===== config.mk =====
export PLATFORM = ihp-sg13g2
export DESIGN_NAME = square_state_writer_flat
export DESIGN_NICKNAME = d
export VERILOG_FILES = /design/src/rtl/square_state_writer_if.sv /design/src/rtl/square_state_writer.sv /design/src/flat_wrapper.sv
export SDC_FILE = /design/constraint.sdc
export NUM_CORES = 1
export LEC_CHECK = 0
export BUFFER_PORTS_ARGS = -buffer_cell sg13g2_buf_2
export CORE_MARGIN = 20
export CORE_UTILIZATION = 57
export DETAILED_ROUTE_END_ITERATION = 10
export PLACE_DENSITY = 0.82
export SLEW_MARGIN = 20
export SYNTH_ARGS = -nofsm -noshare
export SYNTH_HDL_FRONTEND = slang
export SYNTH_SLANG_ARGS = --single-unit

===== constraint.sdc =====
create_clock -name clock -period 2 [get_ports clock]
set_clock_uncertainty 0.2 [all_clocks]
set_input_delay 0.2 -clock clock [delete_from_list [all_inputs] [get_ports clock]]
set_output_delay 0.2 -clock clock [all_outputs]
set_load 0.03 [all_outputs]

===== src/rtl/square_state_writer_if.sv =====
// Click request and face-state result bundle for square_state_writer.
// Latency: none (wires only).
// Backpressure: clicks are only taken while busy is low; no queueing.
interface square_state_writer_if;
  logic        click;
  logic [8:0]  isX;
  logic [7:0]  isY;
  logic [2:0]  colourSet;
  logic [26:0] face_state;
  logic        busy;
  logic        done;
  logic        hit;
  logic [3:0]  hit_index;

  // Requester side: issues clicks, observes the face state and result.
  modport master (
    output click, isX, isY, colourSet,
    input  face_state, busy, done, hit, hit_index
  );

  // Writer side: owns the face state register.
  modport slave (
    input  click, isX, isY, colourSet,
    output face_state, busy, done, hit, hit_index
  );
endinterface


===== src/rtl/square_state_writer.sv =====
// Finds which 3x3 grid square holds a clicked cursor and writes its colour.
// Latency: square k tested k+1 cycles after the click edge; done at k+2 (miss: 10).
// Backpressure: clicks while busy are dropped. Optional macro CENTRE_LOCK_EN pins square 4.
module square_state_writer #(
  parameter int         length         = 26,
  parameter int         pitch          = 30,
  parameter int         X0             = 20,
  parameter int         Y0             = 20,
  parameter logic [2:0] DEFAULT_COLOUR = 3'b111,
  parameter logic [2:0] CENTRE_COLOUR  = 3'b010
) (
  input  logic                  clock,
  input  logic                  reset,
  square_state_writer_if.slave  bus
);

  localparam logic [9:0] LEN10    = 10'(length);
  localparam logic [9:0] X0_10    = 10'(X0);
  localparam logic [9:0] Y0_10    = 10'(Y0);
  localparam logic [9:0] PITCH1   = 10'(pitch);
  localparam logic [9:0] PITCH2   = 10'(2 * pitch);

`ifdef CENTRE_LOCK_EN
  localparam logic [26:0] RESET_FACE =
    ({9{DEFAULT_COLOUR}} & ~(27'h7 << 12)) | (27'(CENTRE_COLOUR) << 12);
`else
  localparam logic [26:0] RESET_FACE = {9{DEFAULT_COLOUR}};
`endif

  typedef enum logic [1:0] {IDLE, SCAN, REPORT} state_t;

  state_t      state, stateNext;
  logic [3:0]  scanIdx, idxNext;
  logic [8:0]  cx;
  logic [7:0]  cy;
  logic [2:0]  col;
  logic        hitReg;
  logic [3:0]  hitIdx;
  logic [26:0] faceState;
  logic [9:0]  xPos, yPos, cx10, cy10;
  logic        squareHit;

  // Left edge of square k: column k mod 3.
  function automatic logic [9:0] squareX(input logic [3:0] k);
    case (k)
      4'd0, 4'd3, 4'd6: return X0_10;
      4'd1, 4'd4, 4'd7: return X0_10 + PITCH1;
      default:          return X0_10 + PITCH2;
    endcase
  endfunction

  // Top edge of square k: row k div 3.
  function automatic logic [9:0] squareY(input logic [3:0] k);
    case (k)
      4'd0, 4'd1, 4'd2: return Y0_10;
      4'd3, 4'd4, 4'd5: return Y0_10 + PITCH1;
      default:          return Y0_10 + PITCH2;
    endcase
  endfunction

  // Strict hit test of the captured cursor against the square being scanned.
  always_comb begin
    xPos      = squareX(scanIdx);
    yPos      = squareY(scanIdx);
    cx10      = {1'b0, cx};
    cy10      = {2'b00, cy};
    squareHit = (xPos < cx10) && (cx10 < xPos + LEN10) &&
                (yPos < cy10) && (cy10 < yPos + LEN10);
  end

  // State and scan index register.
  always_ff @(posedge clock) begin
    if (reset) begin
      state   <= IDLE;
      scanIdx <= 4'd0;
    end else begin
      state   <= stateNext;
      scanIdx <= idxNext;
    end
  end

  // Next state: accept a click, scan one square per cycle, report once.
  always_comb begin
    stateNext = state;
    idxNext   = scanIdx;
    case (state)
      IDLE: begin
        if (bus.click) begin
          stateNext = SCAN;
          idxNext   = 4'd0;
        end
      end
      SCAN: begin
        if (squareHit || scanIdx == 4'd8) begin
          stateNext = REPORT;
        end else begin
          idxNext = scanIdx + 4'd1;
        end
      end
      REPORT:  stateNext = IDLE;
      default: stateNext = IDLE;
    endcase
  end

  // Request capture, hit result and the face colour write on the REPORT edge.
  always_ff @(posedge clock) begin
    if (reset) begin
      cx        <= '0;
      cy        <= '0;
      col       <= '0;
      hitReg    <= 1'b0;
      hitIdx    <= 4'd0;
      faceState <= RESET_FACE;
    end else begin
      case (state)
        IDLE: begin
          if (bus.click) begin
            cx     <= bus.isX;
            cy     <= bus.isY;
            col    <= bus.colourSet;
            hitReg <= 1'b0;
          end
        end
        SCAN: begin
          if (squareHit) begin
            hitReg <= 1'b1;
            hitIdx <= scanIdx;
          end
        end
        REPORT: begin
          for (int k = 0; k < 9; k++) begin
`ifdef CENTRE_LOCK_EN
            if (hitReg && hitIdx == 4'(k) && k != 4) faceState[3*k +: 3] <= col;
`else
            if (hitReg && hitIdx == 4'(k)) faceState[3*k +: 3] <= col;
`endif
          end
        end
        default: ;
      endcase
    end
  end

  assign bus.face_state = faceState;
  assign bus.busy       = (state != IDLE);
  assign bus.done       = (state == REPORT);
  assign bus.hit        = hitReg;
  assign bus.hit_index  = hitIdx;

endmodule

===== src/flat_wrapper.sv =====
// flat-port wrapper written by rule: the top's interface ports become plain ports
module square_state_writer_flat 
#(
  parameter int         length         = 26,
  parameter int         pitch          = 30,
  parameter int         X0             = 20,
  parameter int         Y0             = 20,
  parameter logic [2:0] DEFAULT_COLOUR = 3'b111,
  parameter logic [2:0] CENTRE_COLOUR  = 3'b010
)
  (clock, reset, bus_click, bus_isX, bus_isY, bus_colourSet, bus_face_state, bus_busy, bus_done, bus_hit, bus_hit_index);
  square_state_writer_if bus_i ();
  input  logic clock;
  input  logic reset;
  input wire logic [$bits(bus_i.click)-1:0] bus_click;
  input wire logic [$bits(bus_i.isX)-1:0] bus_isX;
  input wire logic [$bits(bus_i.isY)-1:0] bus_isY;
  input wire logic [$bits(bus_i.colourSet)-1:0] bus_colourSet;
  output wire logic [$bits(bus_i.face_state)-1:0] bus_face_state;
  output wire logic [$bits(bus_i.busy)-1:0] bus_busy;
  output wire logic [$bits(bus_i.done)-1:0] bus_done;
  output wire logic [$bits(bus_i.hit)-1:0] bus_hit;
  output wire logic [$bits(bus_i.hit_index)-1:0] bus_hit_index;
  assign bus_i.click = bus_click;
  assign bus_i.isX = bus_isX;
  assign bus_i.isY = bus_isY;
  assign bus_i.colourSet = bus_colourSet;
  assign bus_face_state = bus_i.face_state;
  assign bus_busy = bus_i.busy;
  assign bus_done = bus_i.done;
  assign bus_hit = bus_i.hit;
  assign bus_hit_index = bus_i.hit_index;
  square_state_writer #(.length(length), .pitch(pitch), .X0(X0), .Y0(Y0), .DEFAULT_COLOUR(DEFAULT_COLOUR), .CENTRE_COLOUR(CENTRE_COLOUR)) u_core (.clock(clock), .reset(reset), .bus(bus_i));
endmodule

## Word-level counts from Yosys, hierarchy flattened

Index checks and enable logic that the tools add are counted.

| word-level totals | value |
|---|---|
| memories kept | 0 |
| bits in registers | 58 |
| bits in writable memories | 0 |
| latch bits | 0 |
| word-level logic and storage cells | 92 |
| input bits | 23 |
| bits in read-only memories | 0 |
| output and inout bits | 34 |

| cells by class | value |
|---|---|
| order comparisons | 4 |
| reduce and logical (&&, ||, !) cells | 36 |
| divide/modulo/power cells | 0 |
| shifts and indexed selects | 0 |
| add/sub/neg operators | 3 |
| mux-type cells | 11 |
| bitwise logic cells | 0 |
| equality and inequality tests | 22 |
| multiply operators | 0 |

Operators with widths:

| operator | number |
|---|---|
| == test 4 x 3 -> 1 bit, second input constant | 8 |
| case mux 7 bit (2 select lines) | 2 |
| AND reduction 2 bit | 12 |
| adder 7 x 5 -> 8 bit, second input constant | 2 |
| == test 4 x 2 -> 1 bit, second input constant | 4 |
| logical AND 1 bit | 12 |
| OR reduction 3 bit | 4 |
| < comparator 8 x 10 -> 1 bit | 1 |
| < comparator 9 x 10 -> 1 bit | 1 |
| < comparator 7 x 9 -> 1 bit | 1 |
| == test 4 x 1 -> 1 bit, second input constant | 2 |
| == test 4 bit, second input constant | 2 |
| logical NOT 4 bit | 2 |
| < comparator 7 x 8 -> 1 bit | 1 |
| 2-to-1 mux 4 bit | 2 |
| case mux 4 bit (2 select lines) | 1 |
| AND reduction 3 bit | 2 |
| adder 4 x 1 -> 4 bit, second input constant | 1 |
| 2-to-1 mux 2 bit | 2 |
| inequality test 2 x 1 -> 1 bit, second input constant | 2 |
| inequality test 2 bit, second input constant | 2 |
| case mux 2 bit (2 select lines) | 1 |
| nonzero test 2 bit | 2 |
| == test 2 x 1 -> 1 bit, second input constant | 1 |
| 5 further kinds | 6 |

## Longest topological paths before layout

Gate-level depths: netlist of the first run.

| logic depth | value |
|---|---|
| depth after elaboration | 11 |
| depth in mapped cells | 11 |
| depth with buffers taken out | 8 |

## Worst setup path after synthesis of the first run

Ideal clock, no wire load.

| timing | value |
|---|---|
| path type | flip-flop to flip-flop |
| start | register u_core.scanIdx[2] |
| end | register u_core.scanIdx[2] |
| buffers on the path | 2 |
| data arrival time | 1.366 ns |
| setup time | 0.122 ns |
| cell stages (with the launch flop) | 11 |
| period minus slack after synthesis | 1.688 ns |
| slack | 0.312 ns |
| path through | dfrbpq_1 buf_8 mux2_1 a21o_1 a21o_1 a221oi_1 o21ai_1 and4_2 buf_4 nor3_1 mux2_1 |

| between the ends | value |
|---|---|
| word-level cells in the longest chain between the ends | 11 |
| elaborated cells between the ends (all ways) | 30 |

Ends and longest elaborated chain:

| item | line | RTL |
|---|---|---|
| start: declaration | square_state_writer.sv:33 | `logic [3:0] scanIdx, idxNext;` |
| start signal: assignment | square_state_writer.sv:78 | `scanIdx <= idxNext;` |
| == test 4 x 3 -> 1 bit (tied with other cells) | square_state_writer.sv:45 | `case (k)` |
| OR reduction 3 bit | square_state_writer.sv:45 |  |
| case mux 7 bit (2 select lines) | square_state_writer.sv:45 |  |
| adder 7 x 5 -> 8 bit | square_state_writer.sv:67 | `squareHit = (xPos < cx10) && (cx10 < xPos + LEN10) &&` |
| < comparator 9 x 10 -> 1 bit | square_state_writer.sv:67 |  |
| logical AND 1 bit (2 in series) | square_state_writer.sv:67 |  |
| logical AND 1 bit | square_state_writer.sv:68 | `(yPos < cy10) && (cy10 < yPos + LEN10);` |
| logical OR 1 bit | square_state_writer.sv:94 | `if (squareHit \|\| scanIdx == 4'd8) begin` |
| inequality test 2 bit (no source line) | - |  |
| AND reduction 3 bit (no source line) | - |  |

Parallel ways exist; a longest one is shown, timed or not. The select of a mux whose other input is x is not followed.
A chain may end at the register's enable or synchronous reset.

## Worst setup path after layout of the first run

| timing | value |
|---|---|
| start | register u_core.scanIdx[1] |
| end | register u_core.hitIdx[2] (netlist: u_core.bus.hit_index[2]) |

| between the ends | value |
|---|---|
| word-level cells in the longest chain between the ends | 9 |
| elaborated cells between the ends (all ways) | 24 |

Ends and longest elaborated chain:

| item | line | RTL |
|---|---|---|
| == test 4 x 3 -> 1 bit (tied with other cells) | square_state_writer.sv:45 |  |
| OR reduction 3 bit | square_state_writer.sv:45 |  |
| case mux 7 bit (2 select lines) | square_state_writer.sv:45 |  |
| adder 7 x 5 -> 8 bit | square_state_writer.sv:67 |  |
| < comparator 9 x 10 -> 1 bit | square_state_writer.sv:67 |  |
| logical AND 1 bit (2 in series) | square_state_writer.sv:67 |  |
| logical AND 1 bit (*) | square_state_writer.sv:68 |  |
| AND reduction 2 bit (no source line) (*) | - |  |
| end signal: assignment | square_state_writer.sv:127 | `hitIdx <= scanIdx;` |
| end: declaration | square_state_writer.sv:38 | `logic [3:0] hitIdx;` |

Mark *: on every way between the ends. The rest lies on a longest branch, timed or not.

==> results of run 1 <==
## cell usage after synthesis (2+ instances only)
cell type,number,area (µm²)
a21o_1,7,88.9
a21oi_1,29,263
a221oi_1,6,87.1
a22oi_1,7,75.9
and2_1,9,81.6
and3_1,4,50.8
buf_1,14,102
buf_4,4,58.1
buf_8,4,94.3
dfrbpq_1,58,2840
inv_1,7,38.1
mux2_1,36,653
nand2_1,55,399
nand2b_1,6,54.4
nand3_1,6,54.4
nand3b_1,2,25.4
nand4_1,3,32.7
nor2_1,19,138
nor2_2,2,21.8
nor2b_1,15,136
nor3_1,6,54.4
nor4_1,2,21.8
o21ai_1,12,109
or2_1,28,254
or4_1,2,29.0
xnor2_1,2,29.0
## logic make-up after synthesis
kind of cell | Yosys count
other | 1
DFF | 58
AOI/OAI and AO/OA | 62
muxes | 37
buffers and inverters | 30
xor gates and xnor gates | 2
and+or+nand+nor | 165
## power groups by stage
stage | registers (W) | clock network (W) | logic [W]
2_1_floorplan | 0.00156 | 0 | 0.000170
3_3_place_gp | 0.00157 | 0 | 0.000208
3_5_place_dp | 0.00157 | 0 | 0.000211
4_1_cts | 0.00156 | 0.000965 | 0.000248
5_1_grt | 0.00157 | 0.00102 | 0.000287
6_report | 0.00156 | 0.000950 | 0.000261
## final timing paths
kind / endpoint / slack (ps) / start / depth (start not counted)
worst max-delay path: u_core.bus.hit_index[2] / 80 / u_core.scanIdx[1] / 10
worst min-delay path: u_core.cx[5] / 40 / bus_click / 4
worst max register to register: u_core.bus.hit_index[2] / 80 / u_core.scanIdx[1] / 10
worst min register to register: u_core.cy[7] / 100 / u_core.cy[7] / 2
## layout by cell type (no fill, tap or decap), types with 3 or more instances in the layout
cell and count:
a21o_1 7, a21oi_1 29, a221oi_1 6, a22oi_1 7, and2_1 9, and3_1 4
buf_1 28, buf_2 60, buf_8 16, dfrbpq_1 57, dlygate4sd3_1 27, inv_1 13
mux2_1 36, nand2_1 55, nand2b_1 6, nand3_1 6, nand4_1 3, nor2_1 18
nor2_2 3, nor2b_1 13, nor3_1 5, o21ai_1 12, or2_1 28, tiehi 58
## timing repair
| action | CTS | global route |
|---|---|---|
| resized for setup | 0 | 8 |
| setup endpoints to repair | 0 | 5 |
| setup buffers | 0 | 2 |
| endpoints found under the hold margin | 26 | 0 |
| hold buffers | 27 | 0 |
## through the flow
| step | utilization | TNS, ps | instances | worst slack (ps) |
|---|---|---|---|---|
| after floorplan | - | 0 | 412 | 312 |
| final | 0.773 | 0 | 529 | 80.6 |
| after detailed placement | 0.682 | 0 | 477 | 64.8 |
| after global routing | 0.773 | -1.56 | 529 | -1.56 |
| after CTS | 0.769 | 0 | 527 | 47.3 |
| after global placement | 0.682 | 0 | 477 | 123 |
## critical path: cells and delay by family, from the launching register on
| kind | cells | cell delay (ps) |
|---|---|---|
| AO/OA/AOI/OAI | 2 | 240 |
| XOR/XNOR | 1 | 170 |
| buffers and inverters | 2 | 220 |
| flip-flops | 1 | 210 |
| multiplexers | 2 | 320 |
| AND/OR/NAND/NOR | 3 | 450 |
## registers in the layout (all words and copies together) (netlist names)
name	count
u_core.cx	9
u_core.scanIdx	4
u_core.cy	8
u_core.col	3
u_core.bus.face_state	27
u_core.bus.hit_index	4
u_core.state	2
u_core.bus.hit	1
## layout make-up
type,instances,share of cell area
clock inverter,6,0.00423
timing repair buffer,116,0.156
tie,58,0.0545
inverter,8,0.00587
multi-input combinational,266,0.361
clock buffer,17,0.0507
sequential,58,0.368
## routing by layer
metal / track usage / up-vias
Metal1: - / 1544
Metal2: 0.218 / 1316
Metal5: 0 / -
Metal4: 0.00282 / 0
Metal3: 0.126 / 75
==> results.md, run 1 <==
* Pins over their fanout limit at 1
* CTS tree: done
* Maximum vdd drop at between 0.003 and 0.004 V
* First-pass GRT wire length at approximately 19000 µm
* Crit-path slowest cell: dfrbpq_2
* Area of the multi-input gates at 2790 µm²
* Max Cap Viol at 0
* Drt drc at 0
* Largest family of logic cells by synthesized area: simple AND/OR/NAND/NOR gates
* Multiplexer area fraction after synthesis at 0.114
* Top fanout value on the critical path at 7
* Final Wtd Congestion at about 0.52
* H-Tree Depth at 4
* Inserted Diodes at 0
* Compound-Gate Fraction of Synth Area at 0.108
* Failing checks: fanout limit
* Final WL at 12100 µm
* Routed Metal2 length at between 6000 and 7000 µm
* Chip width at about 140 µm
* Top sig layer: Metal4
* Antenna violations before repair at 0
* Antenna Violating Nets Remaining at 0
* CTS root buf: buf_4
* Core area at 10000 µm²
* Tap Cells at 0
* Total CTS buffers at 17
* Leak at 196 nW
* Final Setup Violations at 0
* WP data arrival at just under 2000 ps
* Cell Pwr Density at 359 nW/µm²
* Psw at 0.000506 W
* Ports at 57
* Post-synthesis xor/xnor area fraction at 0.00490
* Synth-to-Final Area Change at 30.5%
* Register area share after synthesis at 0.480
* Critical Path Most Common Cell: mux2_1
* IO buf count at between 50 and 60
* Worst-Skew Late Latency at between 300 and 400 ps
* Initial Util at 0.592
* Total GRT Usage at 0.0838
* Largest net degree at the start of global routing at 17
* Final Cycle Share at 0.960
* Reg area at 2840 µm²
* Via count at just under 3000
* Distinct cell type count after synthesis at 36
* Synth Register Bits at 58
* Wirelength per Cell at 22.8 µm
* Detailed placer's ending HPWL at 8700 µm
* Status: complete, but fails checks
* DP Area at between 6000 and 7000 µm²
* Syn Inst Count at ~360
* Worst hold margin at 37.7 ps
* Combinational fraction of design power at 0.094
* Fmax at about 0.52 GHz
* Primary FF master, synth: dfrbpq_1
* Tot Pwr at approximately 0.0028 W
* # fillers at about 420
* Final instance area at just under 8000 µm²
* CP Launch Type: flop
* Hold Path Class: input pin to flop
* Metal3 WL at ~4900 µm
* Syn Area/Cell at between 15 and 20 µm²
* Final slew viol count at 0
* Iteration-0 DRC Markers at 285
* Crit end category: flop
* Yosys warnings at 1
* Relative slew slack at 0.866
* Worst path required time at 2010 ps
* Drt pass-1 iters at 4
* Mapped cell area at around 6000 µm²
* Via density at 5.55
* CTS clk-pin slew, worst paths at 30 ps
* Congestion Overflow GR at 0
* Die Area at slightly above 20000 µm²
* Clock share of power at 0.342
* Worst Tran Pin Value at between 300 and 400 ps
* Share of cells above drive strength 1 at 0.174
* Net Sw Frac at 0.182
* Final min period at ~1900 ps
* Simple logic cell fraction of the synthesized area at 0.242
* Chip height at 142 µm
* Final Net Count at between 500 and 600
* Setup Crit Path Kind: flop to flop
* Sequential Power Share at 0.564
* Metal4 Routed Length at 461 µm
* P_int at roughly 0.0023 W
* Worst path cell trace: buf_2 > xnor2_1 > buf_1 > a22oi_1 > mux2_1 > nand2b_1 > o21ai_1 > nand4_1 > nor2_2 > mux2_1
* Fin. Hold Viols at 0
* CTS Sinks at 58
* Vias in the first global route at slightly below 3000
* Worst path max stage delay at around 210 ps
* Number of cell rows at 26
* Max Buffers Root-to-Sink at 2
Note: power is estimated with default switching activity, not from simulation.
==> inputs of run 2 (changes only) <==
- ABC_AREA: default -> 1
- CORE_MARGIN: 20 -> default
- CORE_UTILIZATION: 57 -> 56
- PLACE_DENSITY: 0.82 -> 0.91
==> run 2 against run 1 <==
Effect of this change:
- the flow still finishes with violations (fanout limit)
- hold slack gained 37 ps
- first-iteration DRC count rose by 8.8%
- synthesized cell count up 6.5%
- final cell count increased by 2.3%
- register-to-register slack gained 110 ps
- clock power is 0.8% lower
- via count fell by 0.99%
- combinational power grew 69%
- core utilization down 0.090 points
- worst setup slack improved by 110 ps
- global-route usage rose by 0.11 points
- cell area decreased by 7.6%
==> results.md, run 2 <==
* Status: complete, but fails checks
* Failing checks: fanout limit
* Setup Crit Path Kind: flop to flop
* CTS tree: done
* Most common cell after layout, fill and taps aside: inv_1
* Share of the synthesized area in the top cell type at 0.525
* Total GRT Usage at 0.0849
* Final Instance Count excl. Fillers at between 500 and 600
* Mapped cell area at between 5000 and 6000 µm²
* Clock share of power at 0.314
* Register area share after synthesis at 0.525
* Inserted Diodes at 0
* TNS Setup at 0 ps
* Worst Tran Pin Value at around 500 ps
* Worst path max stage delay at about 260 ps
* Final Setup Violations at 0
* Psw at 0.000639 W
* Leak at between 150 and 200 nW
* Top fanout value on the critical path at 7
* CTS clk-pin slew, worst paths at ~30 ps
* Chip height at between 100 and 150 µm
* Wirelength per Cell at approximately 20 µm
* Most frequent cell after synthesis: inv_1
* Net Sw Frac at 0.213
* Final Cycle Share at 0.904
* Vias in the first global route at 2687
* Hold Path Class: input pin to flop
* Synth area leaders: dfrbpq_1 52%, a21oi_1 11%, o21ai_1 9.2%, inv_1 6.9%, nand2_1 6.4%
* Final slew viol count at 0
* Yosys warnings at 1
* Primary FF master, synth: dfrbpq_1
* # fillers at 394
* Fin util at 0.772
* Via count at 2906
* WP data arrival at ~1800 ps
* Initial Util at 0.585
* Share of cells above drive strength 1 at 0.168
* H-Tree Depth at 4
* Relative slew slack at 0.801
* Worst-Skew Late Latency at between 300 and 400 ps
* Syn Area/Cell at between 10 and 15 µm²
* Fmax at 0.553 GHz
* Antenna Violating Nets Remaining at 0
* Congestion Overflow GR at 0
* Die Area at 17800 µm²
* Commonest cells after routing, fill and taps aside: 75 x inv_1, 64 x a21oi_1, 58 x buf_2, 58 x dfrbpq_1, 58 x tiehi
* Distinct cell type count after synthesis at 24
* Syn Inst Count at between 300 and 400
* Synth cell count leaders: 69 x inv_1, 64 x a21oi_1, 58 x dfrbpq_1
* Sequential Power Share at 0.538
* Drt pass-1 iters at 4
* Dpl cells at roughly 500
* Final WL at approximately 11000 µm
* CP Launch Type: flop
* Final Net Count at 560
* Ports at 57
* Tap Cells at 0
* Max Buffers Root-to-Sink at 2
* Iteration-0 DRC Markers at between 300 and 400
* Crit end category: flop
* Metal3 WL at around 4000 µm
* Routed Metal2 length at approximately 6000 µm
* CTS root buf: buf_4
* Final Wtd Congestion at between 0.4 and 0.5
* Synth-to-Final Area Change at 31.9%
* Combinational fraction of design power at 0.147
* Unrepaired setup endpoints after global routing: no
* P_int at approximately 0.0024 W
* Chip width at approximately 130 µm
* Core area at approximately 9000 µm²
* Pins over their fanout limit at 1
* Crit-path slowest cell: dfrbpq_1
* Leading area contributor after synthesis: dfrbpq_1
* Cell Pwr Density at 419 nW/µm²
* Worst hold margin at 74.9 ps
* Via density at 5.37
* Worst path required time at around 2000 ps
* Detailed placer's ending HPWL at around 8100 µm
* Largest net degree at the start of global routing at 17
* Total CTS buffers at 17
* Final min period at between 1500 and 2000 ps
* CTS Sinks at between 50 and 60
* IO buf count at 56
* Critical Path Most Common Cell: nand2_1
* Antenna violations before repair at 0
* Max Cap Viol at 0
* Maximum vdd drop at approximately 0.0042 V
* Fin. Hold Viols at 0
* Number of cell rows at 25
* First-pass GRT wire length at approximately 17000 µm
* Worst path cell trace: nand2_1 > nand2_1 > nor2_2 > o21ai_1 > nand2_1 > nand2_1 > nand2_1 > nand2_1 > nand3_1 > nor2b_2 > nand2_2 > nand2_2 > nand2_2 > nand2_1 > nor2b_1
* Metal4 Routed Length at between 600 and 700 µm
* Drt drc at 0
* Synth Register Bits at slightly below 60
* Max reg flops at 27
[run 2: changes by cell type in the layout (fill, tap and decap cells not counted), moves of 8 or more]
cell | previous run | this run
and2_1 | 9 | 1
o21ai_1 | 12 | 55
buf_1 | 28 | 18
nor2b_1 | 13 | 4
a21oi_1 | 29 | 64
or2_1 | 28 | 0
inv_1 | 13 | 75
nand3_1 | 6 | 14
mux2_1 | 36 | 0
[run 2: critical path, delay by kind of cell (launching register included)]
kind | cells | cell delay, ps
AO/OA/AOI/OAI | 1 | 60
flip-flops | 1 | 260
AND/OR/NAND/NOR | 14 | 1170
[run 2: cells by family (layout without fill, tap and decap cells)]
| group | Yosys count | count (layout) | share of synthesized area |
|---|---|---|---|
| AOI/OAI and AO/OA | 123 | 123 | 0.209 |
| and+or+nand+nor | 111 | 111 | 0.170 |
| buffers and inverters | 84 | 190 | 0.0928 |
| DFF | 58 | 58 | 0.525 |
| other | 1 | 58 | 0.00134 |
| xor gates and xnor gates | 1 | 1 | 0.00268 |
[run 2: path summary, 6_finish.rpt]
kind / startpoint / to / slack [ps] / cells after the start
max: u_core.scanIdx[1] / u_core.scanIdx[1] / 190 / 15
min: bus_click / u_core.col[2] / 70 / 4
max reg2reg: u_core.scanIdx[1] / u_core.scanIdx[1] / 190 / 15
min reg2reg: u_core.cx[8] / u_core.cx[8] / 90 / 2
[run 2: per-layer routing]
layer   GRT usage  share of wire  vias to the layer above
Metal3      0.109           0.38                      113
Metal2      0.245           0.56                     1251
Metal4    0.00291          0.058                        6
Metal5          0         0.0048                        -
Metal1          -              -                     1536
[run 2: layout make-up]
type / count / area, µm² / share of cell area
Clock buffer: 17 / 392 / 0.0549
Clock inverter: 6 / 32.7 / 0.00457
Inverter: 69 / 376 / 0.0526
Multi-Input combinational cell: 235 / 2070 / 0.289
Sequential cell: 58 / 2840 / 0.398
Tie cell: 58 / 421 / 0.0589
Timing Repair Buffer: 98 / 1010 / 0.142
[run 2: power groups by stage]
| stage | combinational, W | sequential, W | clock, W |
|---|---|---|---|
| finish | 0.000441 | 0.00161 | 0.000942 |
| global route | 0.000493 | 0.00162 | 0.00101 |
| CTS | 0.000426 | 0.00161 | 0.000956 |
| detailed placement | 0.000397 | 0.00162 | 0 |
| global placement | 0.000376 | 0.00162 | 0 |
| floorplan | 0.000300 | 0.00162 | 0 |
[run 2: repair_timing]
item / in CTS / in global routing
hold buffers: 21 / 0
setup endpoints to repair: 0 / 5
setup buffers: 0 / 2
endpoints found under the hold margin: 29 / 0
resized for setup: 0 / 1
[run 2: per-stage QoR]
stage	instance area [µm²]	total power [W]	setup slack [ps]
floorplan	5830	0.00192	467
global placement	6350	0.00200	241
detailed placement	6350	0.00202	163
CTS	7120	0.00299	150
global route	7140	0.00312	27.4
finish	7140	0.00300	193
==> inputs of run 3 (changes only) <==
- REMOVE_ABC_BUFFERS: default -> 1
==> run 3 against run 2 <==
Effect of this change:
- the flow still finishes with violations (fanout limit)
- critical path depth fell by 1
- cell area rose by 0.74%
- die area did not move
==> results.md, run 3 (synthesis results as in run 2) <==
* Routed Metal2 length at 6010 µm
* Number of cell rows at 25
* Ports at 57
* Chip width at 133 µm
* Via density at 5.30
* Inserted Diodes at 0
* Hold Path Class: input pin to flop
* Metal4 Routed Length at between 500 and 600 µm
* Final instance area at slightly above 7000 µm²
* Leak at about 180 nW
* Pins over their fanout limit at 1
* Fin util at 0.778
* Drt drc at 0
* Worst path required time at approximately 2000 ps
* Final Instance Count excl. Fillers at about 550
* Tap Cells at 0
* CTS clk-pin slew, worst paths at roughly 30 ps
* Status: complete, but fails checks
* Final Setup Violations at 0
* Final min period at roughly 1800 ps
* Worst Tran Pin Value at 483 ps
* CTS root buf: buf_4
* Cell Pwr Density at between 400 and 500 nW/µm²
* DP Area at roughly 6300 µm²
* Final Net Count at 565
* Share of cells above drive strength 1 at 0.168
* Commonest cells after routing, fill and taps aside: 75 x inv_1, 64 x a21oi_1, 58 x tiehi
* Chip height at 133 µm
* Max Buffers Root-to-Sink at 2
* Metal3 WL at between 4000 and 5000 µm
* Final WL at between 10000 and 15000 µm
* Die Area at between 15000 and 20000 µm²
* Max Cap Viol at 0
* Antenna violations before repair at 0
* CTS tree: done
* Iteration-0 DRC Markers at around 180
* Synth-to-Final Area Change at 32.9%
* Drt pass-1 iters at 4
* Largest net degree at the start of global routing at 17
* Top fanout value on the critical path at 7
* CP Launch Type: flop
* Dpl cells at slightly below 500
* Congestion Overflow GR at 0
* H-Tree Depth at 4
* Initial Util at 0.585
* Final Wtd Congestion at 0.484
* Final Cycle Share at 0.904
* Tot Pwr at 0.00300 W
* Via count at ~2900
* Total GRT Usage at 0.0868
* Fmax at roughly 0.55 GHz
* Antenna Violating Nets Remaining at 0
* CTS Sinks at 58
* Vias in the first global route at 2775
* Core area at about 9000 µm²
* Crit end category: flop
* First-pass GRT wire length at 17100 µm
* Max reg flops at 27
* Fin. Hold Viols at 0
* Maximum vdd drop at ~0.0029 V
* IO buf count at 56
* Most common cell after layout, fill and taps aside: inv_1
* Failing checks: fanout limit
* WP data arrival at around 1800 ps
* Setup Crit Path Kind: flop to flop
* Detailed placer's ending HPWL at approximately 8000 µm
* Final slew viol count at 0
* Worst-Skew Late Latency at ~330 ps
* Wirelength per Cell at 19.6 µm
* Total CTS buffers at 17
* Relative slew slack at 0.808
run 3: what timing repair did:
| item | 4_1_cts | 5_1_grt |
|---|---|---|
| hold endpoints to repair | 25 | 0 |
| hold buffers | 22 | 0 |
| endpoints found under the setup margin | 0 | 9 |
| setup buffers | 0 | 7 |
| gates resized for setup | 0 | 2 |
run 3: path summary, 6_finish.rpt:
kind                      from                 to  slack, ps  cells after the start
max          u_core.scanIdx[3]  u_core.scanIdx[0]        190                     14
min                  bus_click    u_core.state[0]         20                      3
max reg2reg  u_core.scanIdx[3]  u_core.scanIdx[0]        190                     14
min reg2reg       u_core.cy[7]       u_core.cy[7]         90                      2
run 3: per-layer routing:
metal,share of wire,global-route usage,vias up
Metal5,0,0,-
Metal4,0.052,0.000794,0
Metal3,0.38,0.122,112
Metal2,0.56,0.239,1235
Metal1,-,-,1545
run 3: where the power goes:
part	switching, W	internal [W]
Sequential	0.0000384	0.00158
Combinational	0.000268	0.000177
Clock	0.000334	0.000610
run 3: through the flow:
stage | worst slack, ps | hold WS [ps] | setup TNS (ps)
floorplan | 389 | 52.7 | 0
global placement | 190 | 77.5 | 0
detailed placement | 94.7 | 79.7 | 0
CTS | 76.9 | 11.1 | 0
global route | -5.96 | 20.9 | -6.93
finish | 192 | 15.5 | 0
run 3: layout make-up:
class | instances | area, µm²
multi-input cells | 235 | 2070
clock inverters | 6 | 32.7
clock buffers | 17 | 392
flip-flops and latches | 58 | 2840
inverters | 69 | 376
fillers | 408 | 2060
repair buffers | 103 | 1070
tie cells | 58 | 421
run 3: critical path, stage by stage, from the launching register on:
cell      delay, ps
dfrbpq_1        240
inv_1           100
nand2_1         120
nor2_1          180
nand2_1         120
nand2_1          70
nand3_1          80
nand2_1          50
a21oi_1          60
nor2b_2         100
nand2_2          40
nand2_2         110
nand3_1          60
nand2_1          60
nor2b_1          80
